--- src/rtl/skip_seq_counter_if.sv ---
// Control and status bundle for skip_seq_counter.
// The master drives the controls; the slave returns the count and wrap pulse.
interface skip_seq_counter_if #(
  parameter int WIDTH = 3
) ();
  logic             en;
  logic             up;
  logic             load;
  logic [WIDTH-1:0] din;
  logic [WIDTH-1:0] q;
  logic             tc;

  modport master (
    output en, up, load, din,
    input  q, tc
  );

  modport slave (
    input  en, up, load, din,
    output q, tc
  );
endinterface

--- src/rtl/skip_seq_counter.sv ---
// Up/down counter that never shows codes whose low SKIP_W bits are all ones.
// Supports load with illegal-code correction and a registered wrap pulse.
module skip_seq_counter #(
  parameter int WIDTH  = 3,
  parameter int SKIP_W = 2
) (
  input logic              clk,
  input logic              clear,
  skip_seq_counter_if.slave bus
);

  localparam logic [WIDTH-1:0] ONES = '1;
  localparam logic [WIDTH-1:0] MASK =
    (SKIP_W == 0) ? '0 : (ONES >> (WIDTH - SKIP_W));
  localparam logic [WIDTH-1:0] MAX =
    (SKIP_W == 0) ? ONES : (ONES - WIDTH'(1));

  logic [WIDTH-1:0] q_q, q_d;
  logic             tc_q, tc_d;
  logic [WIDTH-1:0] inc, dec, ld;

  function automatic logic illegal(input logic [WIDTH-1:0] v);
    return (SKIP_W != 0) && ((v & MASK) == MASK);
  endfunction

  // Next count: load beats count; a step landing on a skipped code
  // moves one further, and wrapping at the ends raises tc.
  always_comb begin
    inc  = q_q + WIDTH'(1);
    dec  = q_q - WIDTH'(1);
    ld   = bus.din;
    if (illegal(bus.din)) ld[0] = 1'b0;
    q_d  = q_q;
    tc_d = 1'b0;
    if (bus.load) begin
      q_d = ld;
    end else if (bus.en) begin
      if (bus.up) begin
        if (q_q == MAX) begin
          q_d  = '0;
          tc_d = 1'b1;
        end else begin
          q_d = illegal(inc) ? inc + WIDTH'(1) : inc;
        end
      end else begin
        if (q_q == '0) begin
          q_d  = MAX;
          tc_d = 1'b1;
        end else begin
          q_d = illegal(dec) ? dec - WIDTH'(1) : dec;
        end
      end
    end
  end

  // State registers; clear wins over everything else.
  always_ff @(posedge clk) begin
    if (clear) begin
      q_q  <= '0;
      tc_q <= 1'b0;
    end else begin
      q_q  <= q_d;
      tc_q <= tc_d;
    end
  end

  assign bus.q  = q_q;
  assign bus.tc = tc_q;

endmodule
--- src/flat_wrapper.sv ---
// flat-port wrapper written by rule: the top's interface ports become plain ports
module skip_seq_counter_flat 
#(
  parameter int WIDTH  = 3,
  parameter int SKIP_W = 2
)
  (clk, clear, bus_en, bus_up, bus_load, bus_din, bus_q, bus_tc);
  skip_seq_counter_if #(.WIDTH(WIDTH)) bus_i ();
  input logic clk;
  input logic clear;
  input wire logic [$bits(bus_i.en)-1:0] bus_en;
  input wire logic [$bits(bus_i.up)-1:0] bus_up;
  input wire logic [$bits(bus_i.load)-1:0] bus_load;
  input wire logic [$bits(bus_i.din)-1:0] bus_din;
  output wire logic [$bits(bus_i.q)-1:0] bus_q;
  output wire logic [$bits(bus_i.tc)-1:0] bus_tc;
  assign bus_i.en = bus_en;
  assign bus_i.up = bus_up;
  assign bus_i.load = bus_load;
  assign bus_i.din = bus_din;
  assign bus_q = bus_i.q;
  assign bus_tc = bus_i.tc;
  skip_seq_counter #(.WIDTH(WIDTH), .SKIP_W(SKIP_W)) u_core (.clk(clk), .clear(clear), .bus(bus_i));
endmodule
--- config.mk ---
export PLATFORM = asap7
export DESIGN_NAME = skip_seq_counter_flat
export DESIGN_NICKNAME = d
export VERILOG_FILES = /design/src/rtl/skip_seq_counter_if.sv /design/src/rtl/skip_seq_counter.sv /design/src/flat_wrapper.sv
export SDC_FILE = /design/constraint.sdc
export NUM_CORES = 1
export LEC_CHECK = 0
export CAP_MARGIN = 20
export CELL_PAD_IN_SITES_DETAIL_PLACEMENT = 0
export CELL_PAD_IN_SITES_GLOBAL_PLACEMENT = 2
export CORE_AREA = 1 1 5.1 5.3
export CORNER = BC
export DETAILED_ROUTE_END_ITERATION = 6
export DIE_AREA = 0 0 6.1 6.3
export DONT_BUFFER_PORTS = 1
export GPL_TIMING_DRIVEN = 0
export PLACE_DENSITY = 0.66
export SYNTH_ARGS = -nofsm -noshare
export SYNTH_HDL_FRONTEND = slang
export SYNTH_SLANG_ARGS = --single-unit
--- constraint.sdc ---
# times in ps, capacitances in fF
create_clock -name clk -period 160 [get_ports clk]
set_input_delay 0 -clock clk [delete_from_list [all_inputs] [get_ports clk]]
set_output_delay 0 -clock clk [all_outputs]
set_load 3 [all_outputs]
--- asap7_excerpts/config.mk ---
# Excerpt of asap7/config.mk
# The design's config.mk overrides what is set with ?=.
export DONT_USE_CELLS          = *x1p*_ASAP7* *xp*_ASAP7*
export DONT_USE_CELLS          += SDF* ICG*
export IO_PLACER_H             ?= M4
export IO_PLACER_V             ?= M5
export MIN_ROUTING_LAYER       ?= M2
export MIN_CLK_ROUTING_LAYER   ?= M4
export MAX_ROUTING_LAYER       ?= M7
--- asap7_excerpts/tech.lef ---
# Excerpt of asap7/lef/asap7_tech_1x_201209.lef
LAYER M1
  TYPE ROUTING ;
  DIRECTION VERTICAL ;
  PITCH 0.036 ;
  WIDTH 0.018 ;
END M1
LAYER M2
  TYPE ROUTING ;
  DIRECTION HORIZONTAL ;
  WIDTH 0.018 ;
  PITCH 0.045 0.036 ;
END M2
LAYER M3
  TYPE ROUTING ;
  DIRECTION VERTICAL ;
  PITCH 0.036 ;
  WIDTH 0.018 ;
END M3
LAYER M4
  TYPE ROUTING ;
  DIRECTION HORIZONTAL ;
  PITCH 0.048 ;
  WIDTH 0.024 ;
END M4
LAYER M5
  TYPE ROUTING ;
  DIRECTION VERTICAL ;
  PITCH 0.048 ;
  WIDTH 0.024 ;
END M5
LAYER M6
  TYPE ROUTING ;
  DIRECTION HORIZONTAL ;
  PITCH 0.064 ;
  WIDTH 0.032 ;
END M6
LAYER M7
  TYPE ROUTING ;
  DIRECTION VERTICAL ;
  PITCH 0.064 ;
  WIDTH 0.032 ;
  TYPE ROUTING ;
  DIRECTION VERTICAL ;
END M7
# Excerpt of asap7/lef/asap7sc7p5t_28_R_1x_220121a.lef
SITE asap7sc7p5t
  CLASS CORE ;
  SIZE 0.054 BY 0.270 ;
END asap7sc7p5t
--- asap7_excerpts/setRC.tcl ---
# Excerpt of asap7/setRC.tcl
# kohm/um and fF/um, for estimates until the routed wires are extracted.
set_layer_rc -layer M2 -resistance 4.62311E-02 -capacitance 1.84542E-01
set_layer_rc -layer M3 -resistance 3.63251E-02 -capacitance 1.53955E-01
set_layer_rc -layer M4 -resistance 2.03083E-02 -capacitance 1.89434E-01
set_layer_rc -layer M5 -resistance 1.93005E-02 -capacitance 1.71593E-01
set_layer_rc -layer M6 -resistance 1.18619E-02 -capacitance 1.76146E-01
set_layer_rc -layer M7 -resistance 1.25311E-02 -capacitance 1.47030E-01
set_wire_rc -signal -resistance 3.23151E-02 -capacitance 1.73323E-01
set_wire_rc -clock -resistance 5.13971E-02 -capacitance 1.44549E-01
--- asap7_excerpts/cells.lib ---
/* Parts of the Liberty data used for synthesis and timing (excerpt, values as in the source). It
   holds, for a selection of cell families, the type with the most total area after synthesis. Some
   cells of the worst setup path after synthesis are included. Delay tables are given for some arcs
   of that path, cut to the rows and columns near its slews and loads. All files have the units and
   conditions of the first. Everything else is left out. */
/* asap7/lib/NLDM/asap7sc7p5t_INVBUF_RVT_FF_nldm_220122.lib.gz */
library (asap7sc7p5t_INVBUF_RVT_FF_nldm_211120) {
  delay_model : table_lookup;
  capacitive_load_unit (1,ff);
  leakage_power_unit : "1pW";
  time_unit : "1ps";
  voltage_unit : "1V";
  input_threshold_pct_fall : 50;
  input_threshold_pct_rise : 50;
  nom_temperature : 0;
  nom_voltage : 0.77;
  output_threshold_pct_fall : 50;
  output_threshold_pct_rise : 50;
  slew_lower_threshold_pct_fall : 10;
  slew_lower_threshold_pct_rise : 10;
  slew_upper_threshold_pct_fall : 90;
  slew_upper_threshold_pct_rise : 90;
  operating_conditions (PVT_0P77V_0C) {
    process : 1;
    temperature : 0;
    voltage : 0.77;
  }
  lu_table_template (delay_template_7x7_x1) {
    variable_1 : input_net_transition;
    variable_2 : total_output_net_capacitance;
  }
  cell (INVx1_ASAP7_75t_R) {
    area : 0.04374;
    leakage_power () {
      value : 32.6162;
    }
    pin (Y) {
      direction : output;
      function : "!A";
    }
    pin (A) {
      direction : input;
      capacitance : 0.683716;
      rise_capacitance : 0.683678;
      fall_capacitance : 0.683716;
    }
  }
  cell (INVx5_ASAP7_75t_R) {
    area : 0.10206;
    pin (Y) {
      direction : output;
      function : "!A";
      timing () {
        related_pin : "A";
        timing_sense : negative_unate;
        timing_type : combinational;
        cell_fall (delay_template_7x7_x1) {
          index_1 ("20, 40, 80, 160");
          index_2 ("2.88, 5.76");
          values ( \
            "6.59726, 9.01964", \
            "8.20061, 11.4463", \
            "10.0308, 14.3484", \
            "11.8806, 17.6703" \
          );
        }
      }
    }
    pin (A) {
      direction : input;
      capacitance : 3.22842;
      rise_capacitance : 3.22842;
      fall_capacitance : 3.22213;
    }
  }
}
/* asap7/lib/NLDM/asap7sc7p5t_SIMPLE_RVT_FF_nldm_211120.lib.gz */
library (asap7sc7p5t_SIMPLE_RVT_FF_nldm_250407) {
  lu_table_template (delay_template_7x7) {
    variable_1 : input_net_transition;
    variable_2 : total_output_net_capacitance;
  }
  cell (AND3x2_ASAP7_75t_R) {
    area : 0.10206;
    pin (Y) {
      direction : output;
      function : "(A * B * C)";
      timing () {
        related_pin : "A";
        timing_sense : positive_unate;
        timing_type : combinational;
        cell_fall (delay_template_7x7) {
          index_1 ("10, 20, 40");
          index_2 ("1.44, 2.88, 5.76");
          values ( \
            "13.6799, 15.7943, 19.4755", \
            "16.6254, 18.7619, 22.4657", \
            "20.6842, 22.9385, 26.7575" \
          );
        }
      }
    }
    pin (A) {
      direction : input;
      capacitance : 0.654126;
      rise_capacitance : 0.653265;
      fall_capacitance : 0.654126;
    }
    pin (B) {
      direction : input;
      capacitance : 0.612335;
      rise_capacitance : 0.612335;
      fall_capacitance : 0.60135;
    }
    pin (C) {
      direction : input;
      capacitance : 0.645518;
      rise_capacitance : 0.645518;
      fall_capacitance : 0.633676;
    }
  }
  cell (AND4x1_ASAP7_75t_R) {
    area : 0.10206;
    cell_leakage_power : 60.849;
    leakage_power () {
      value : 60.849;
    }
    pin (Y) {
      direction : output;
      function : "(A * B * C * D)";
    }
    pin (A) {
      direction : input;
      capacitance : 0.65759;
      rise_capacitance : 0.656388;
      fall_capacitance : 0.65759;
    }
    pin (B) {
      direction : input;
      capacitance : 0.613859;
      rise_capacitance : 0.613859;
      fall_capacitance : 0.603316;
    }
    pin (C) {
      direction : input;
      capacitance : 0.612111;
      rise_capacitance : 0.612111;
      fall_capacitance : 0.600632;
    }
    pin (D) {
      direction : input;
      capacitance : 0.630056;
      rise_capacitance : 0.630056;
      fall_capacitance : 0.617848;
    }
  }
  cell (NAND3x1_ASAP7_75t_R) {
    area : 0.16038;
    pin (Y) {
      direction : output;
      function : "(!A) + (!B) + (!C)";
      timing () {
        related_pin : "A";
        timing_sense : negative_unate;
        timing_type : combinational;
        cell_rise (delay_template_7x7) {
          index_1 ("10, 20");
          index_2 ("0.72, 1.44");
          values ( \
            "8.72899, 10.8343", \
            "11.1919, 13.8669" \
          );
        }
      }
    }
    pin (A) {
      direction : input;
      capacitance : 1.42068;
      rise_capacitance : 1.41627;
      fall_capacitance : 1.42068;
    }
    pin (B) {
      direction : input;
      capacitance : 1.38196;
      rise_capacitance : 1.38196;
      fall_capacitance : 1.33708;
    }
    pin (C) {
      direction : input;
      capacitance : 1.33341;
      rise_capacitance : 1.33341;
      fall_capacitance : 1.28371;
    }
  }
  cell (OR5x1_ASAP7_75t_R) {
    area : 0.11664;
    pin (Y) {
      direction : output;
      function : "(A) + (B) + (C) + (D) + (E)";
      timing () {
        related_pin : "D";
        timing_sense : positive_unate;
        timing_type : combinational;
        cell_fall (delay_template_7x7) {
          index_1 ("5, 10");
          index_2 ("0.72, 1.44, 2.88");
          values ( \
            "31.0154, 34.1902, 39.3472", \
            "31.9488, 35.1254, 40.2692" \
          );
        }
      }
    }
    pin (A) {
      direction : input;
      capacitance : 0.56734;
      rise_capacitance : 0.56734;
      fall_capacitance : 0.565436;
    }
    pin (B) {
      direction : input;
      capacitance : 0.522478;
      rise_capacitance : 0.511084;
      fall_capacitance : 0.522478;
    }
    pin (C) {
      direction : input;
      capacitance : 0.520474;
      rise_capacitance : 0.508527;
      fall_capacitance : 0.520474;
    }
    pin (D) {
      direction : input;
      capacitance : 0.52088;
      rise_capacitance : 0.508005;
      fall_capacitance : 0.52088;
    }
    pin (E) {
      direction : input;
      capacitance : 0.561649;
      rise_capacitance : 0.547954;
      fall_capacitance : 0.561649;
    }
  }
}
/* asap7/lib/NLDM/asap7sc7p5t_SEQ_RVT_FF_nldm_220123.lib */
library (asap7sc7p5t_SEQ_RVT_FF_nldm_220123) {
  lu_table_template (delay_template_7x7) {
    variable_1 : input_net_transition;
    variable_2 : total_output_net_capacitance;
  }
  cell (DFFHQNx1_ASAP7_75t_R) {
    area : 0.2916;
    leakage_power () {
      value : 150.698;
    }
    pin (QN) {
      direction : output;
      function : "IQN";
      timing () {
        related_pin : "CLK";
        timing_sense : non_unate;
        timing_type : rising_edge;
        cell_rise (delay_template_7x7) {
          index_1 ("5, 10");
          index_2 ("2.88, 5.76, 11.52");
          values ( \
            "42.5329, 51.6495, 67.6078", \
            "44.0722, 53.2093, 69.1807" \
          );
        }
      }
    }
    pin (CLK) {
      direction : input;
      capacitance : 0.52201;
      rise_capacitance : 0.517449;
      fall_capacitance : 0.52201;
    }
    pin (D) {
      direction : input;
      capacitance : 0.62135;
      rise_capacitance : 0.62135;
      fall_capacitance : 0.619256;
    }
    ff (IQN,IQNN) {
      clocked_on : "CLK";
      next_state : "!D";
    }
  }
}
* Cells and area after synthesis, for the excerpt's cell types
** Instances and area
- DFFHQNx1 :: count 4, total area 1.166 um^2
- AND4x1 :: count 3, total area 0.306 um^2
- INVx1 :: count 7, total area 0.306 um^2
- NAND3x1 :: count 1, total area 0.160 um^2
- OR5x1 :: count 1, total area 0.117 um^2
- AND3x2 :: count 1, total area 0.102 um^2
- INVx5 :: count 1, total area 0.102 um^2
- other types (11) :: count 18, total area 1.925 um^2
- all cells :: count 36, total area 4.184 um^2

* Worst setup path after synthesis, arc by arc
No wires, ideal clock.
** Launch
- Kind :: register -> register
- Clock arrival at the launching flip-flop :: 0.0 ps
** Arc by arc
- DFFHQNx1 :: timing arc CLK -> QN, transitions rise -> rise, slew at the input 0.0 ps, fanout 5, output load 6.21 fF, cell delay 51.3 ps
- INVx5 :: timing arc A -> Y, transitions rise -> fall, slew at the input 44.5 ps, fanout 4, output load 4.69 fF, cell delay 10.5 ps
- AND3x2 :: timing arc A -> Y, transitions fall -> fall, slew at the input 13.5 ps, fanout 2, output load 1.75 fF, cell delay 15.2 ps
- OR5x1 :: timing arc D -> Y, transitions fall -> fall, slew at the input 7.3 ps, fanout 1, output load 1.42 fF, cell delay 34.5 ps
- NAND3x1 :: timing arc A -> Y, transitions fall -> rise, slew at the input 15.2 ps, fanout 1, output load 0.62 fF, cell delay 9.7 ps
** End of the path
- Data arrival time :: 121.3 ps
- Required time :: 145.9 ps
- Slack :: 24.6 ps

==> results.py <==
metrics = {
    "pwr": {
        "p_leak_nw": 3.46,
        "p_per_area_nw_per_um2": 19400,
        "peakVddDrop_v": 0.00284,
        "total_power_mw": 0.118,
    },
    "route": {
        "dr_wl_m4_um": 13,
        "antenna_left": 0,
        "drt-m2-wl_um": 32,
        "drc": 0,
        "drt-total-wl_um": 90,
        "num_vias": 365,
        "drtIter0Drc": 3,
        "highest_layer": "M5",
        "vias_per_cell": 4.56,
        "drt_pre_antenna_iters": 2,
        "wl_per_cell_um": 1.13,
        "dr_wl_m3_um": 39,
    },
    "finish": {
        "multi_input_area_um2": 2.35,
        "syn_to_final_growth_pct": 45.3,
        "fill_cells": 98,
        "stdcell_count": 80,
        "nets": 60,
        "drive_above_1_share_pct": 50.0,
        "n_antenna_cell": 0,
        "layout_commonest_cell": "BUFx2",
        "seq_area_um2": 1.17,
        "final_cell_mix": "14 x BUFx2, 7 x INVx1, 4 x DFFHQNx1",
    },
    "place": {
        "dp_slack_ps": 19.9,
        "io_buffers": 0,
        "gp_congestion": 0.471,
        "dp_hpwl_um": 67.2,
        "placed_cells": 66,
    },
    "min_path": {
        "hold_path_class": "input port to flop",
    },
    "logic_synthesis": {
        "synth_area_um2": 4.18,
        "syn_nets": 44,
        "synth_compound_area_share_pct": 21.3,
        "synth_adder_area_share_pct": 0,
        "synthXorXnorAreaFrac_pct": 8.01,
        "synth_comb_area_leader": "simple AND/OR/NAND/NOR gates",
        "synth_seq_area_share_pct": 27.9,
        "synth_warnings": 1,
        "synth-seq-cells": 4,
        "synth_cell_types": 18,
        "synthSimpleGateAreaFrac_pct": 26.8,
        "synth_cells": 36,
        "synth_area_per_cell_um2": 0.116,
    },
    "clock_network": {
        "clkLatencyLatePin_ps": 25,
        "cts-buffers-inserted": 3,
        "cts.clk_slew.worst_paths_ps": 8,
        "cts_tree": "done",
        "clkSinkCount": 4,
        "cts_root_buf": "BUFx2",
        "cts.path.max_buffers": 2,
        "cts.repair.resized": 0,
        "htreeDepth": 1,
    },
    "grt": {
        "grt.total_usage_pct": 3.33,
        "grt_pass1_wl_um": 155,
        "grt-ovfl-total": 0,
        "grt_pass1_vias": 376,
        "grt_max_degree": 8,
    },
    "timing": {
        "hold_viol": 0,
        "fin_crit_sh_pct": 95.3,
        "grt_setup_unrepaired": "no",
        "fin_crit_ps": 152,
        "max_freq_mhz": 6560,
        "setup-violations-final": 0,
        "whs_ps": 4.59,
        "worst_slew_pin_slew_ps": 49.2,
        "finalClockSkew_ps": 0.865,
        "fin_ws_ps": 7.54,
        "max-slew-margin-rel_pct": 84.6,
        "drv_slew": 0,
        "setup-tns-final_ps": 0,
    },
    "critical_path": {
        "cp_common_cell": "BUFx2",
        "slowest_stage": "DFFHQNx1",
        "cpPeakStageDelay_ps": 55,
        "criticalPathCategory": "flop to flop",
        "crit_fanout": 5,
        "crit_path_start_kind": "flop",
        "cp.required_ps": 177,
        "worstSetupEndpointType": "flop",
        "critical_path_arrival_ps": 169,
        "cp_cell_sequence": "XNOR2x2 > AND4x1 > BUFx2 > OA21x2 > BUFx2",
    },
    "flow_run": {
        "max_cap_viol_count": 0,
    },
    "floorplanning": {
        "ioPinCount": 12,
        "die_w_um": 6.10,
        "initial_core_util_pct": 25.5,
        "fp.dieArea_um2": 38.4,
        "coreArea_um2": 16.4,
        "die_y_um": 6.30,
        "rows": 15,
    },
    "status": {
        "status": "complete, no violations",
    },
}
## flip-flops by register name, indices dropped and copies added (netlist names)
name / count
u_core.bus.tc: 1
u_core.bus.q: 3
## area by class of cell
class | instances | area share (%)
Buffer | 1 | 2.40
Clock buffer | 3 | 3.60
Tap cell | 30 | 14.4
Timing Repair Buffer | 11 | 13.2
Sequential cell | 4 | 19.2
Multi-Input combinational cell | 21 | 38.6
Inverter | 10 | 8.63
## cells by family after synthesis
kind of cell              after synthesis
AOI/OAI and AO/OA                       8
and+or+nand+nor                        11
xor gates and xnor gates                2
buffers and inverters                  11
DFF                                     4
## routing by layer
layer	vias to the layer above	global-route usage, %
M1	150	-
M2	184	6.32
M3	25	5.29
M4	6	3.33
M5	0	1.85
M6	0	0
M7	-	0
## per-stage QoR
stage | util [%] | instance area [um2]
floorplan | - | 4.18
global placement | 30.8 | 5.06
detailed placement | 30.8 | 5.06
CTS | 37.1 | 6.08
global route | 37.1 | 6.08
finish | 37.1 | 6.08
## critical path: cells and delay by family, from the launching register on
kind                   cells  cell delay (ps)
AO/OA/AOI/OAI              1               14
flip-flops                 1               55
XOR/XNOR                   1               27
AND/OR/NAND/NOR            1               22
buffers and inverters      2               26
## cells in the mapped netlist, drive strengths merged
master  number  area (um2)
INV         10       0.525
DFFHQN       4        1.17
AND4         3       0.306
OA21         3       0.306
OA211        2       0.233
NOR2         1      0.0875
AO32         1       0.117
OR5          1       0.117
OR3          1      0.0875
AND3         4       0.365
XNOR2        2       0.335
NAND3        1       0.160
OAI21        2       0.233
BUF          1       0.146
## report_power, final
part | switching, mW | leakage (nW) | internal (mW)
sequential | 0.00324 | 0.647 | 0.0413
combinational | 0.0148 | 2.68 | 0.0181
clock | 0.0158 | 0.130 | 0.0247
total | 0.0338 | 3.46 | 0.0841
## final timing paths
check | start | endpoint | slack, ps | depth (start not counted)
max reg2reg | u_core.bus.q[1] | u_core.bus.q[0] | 8 | 5
max | u_core.bus.q[1] | u_core.bus.q[0] | 8 | 5
min reg2reg | u_core.bus.q[2] | u_core.bus.q[2] | 65 | 3
min | bus_en | u_core.bus.q[2] | 5 | 4
## repair_timing
action | 4_1_cts | 5_1_grt
hold buffers | 11 | 0
setup buffers | 0 | 0
hold endpoints to repair | 4 | 0
Power figures use the tool's default switching activity.
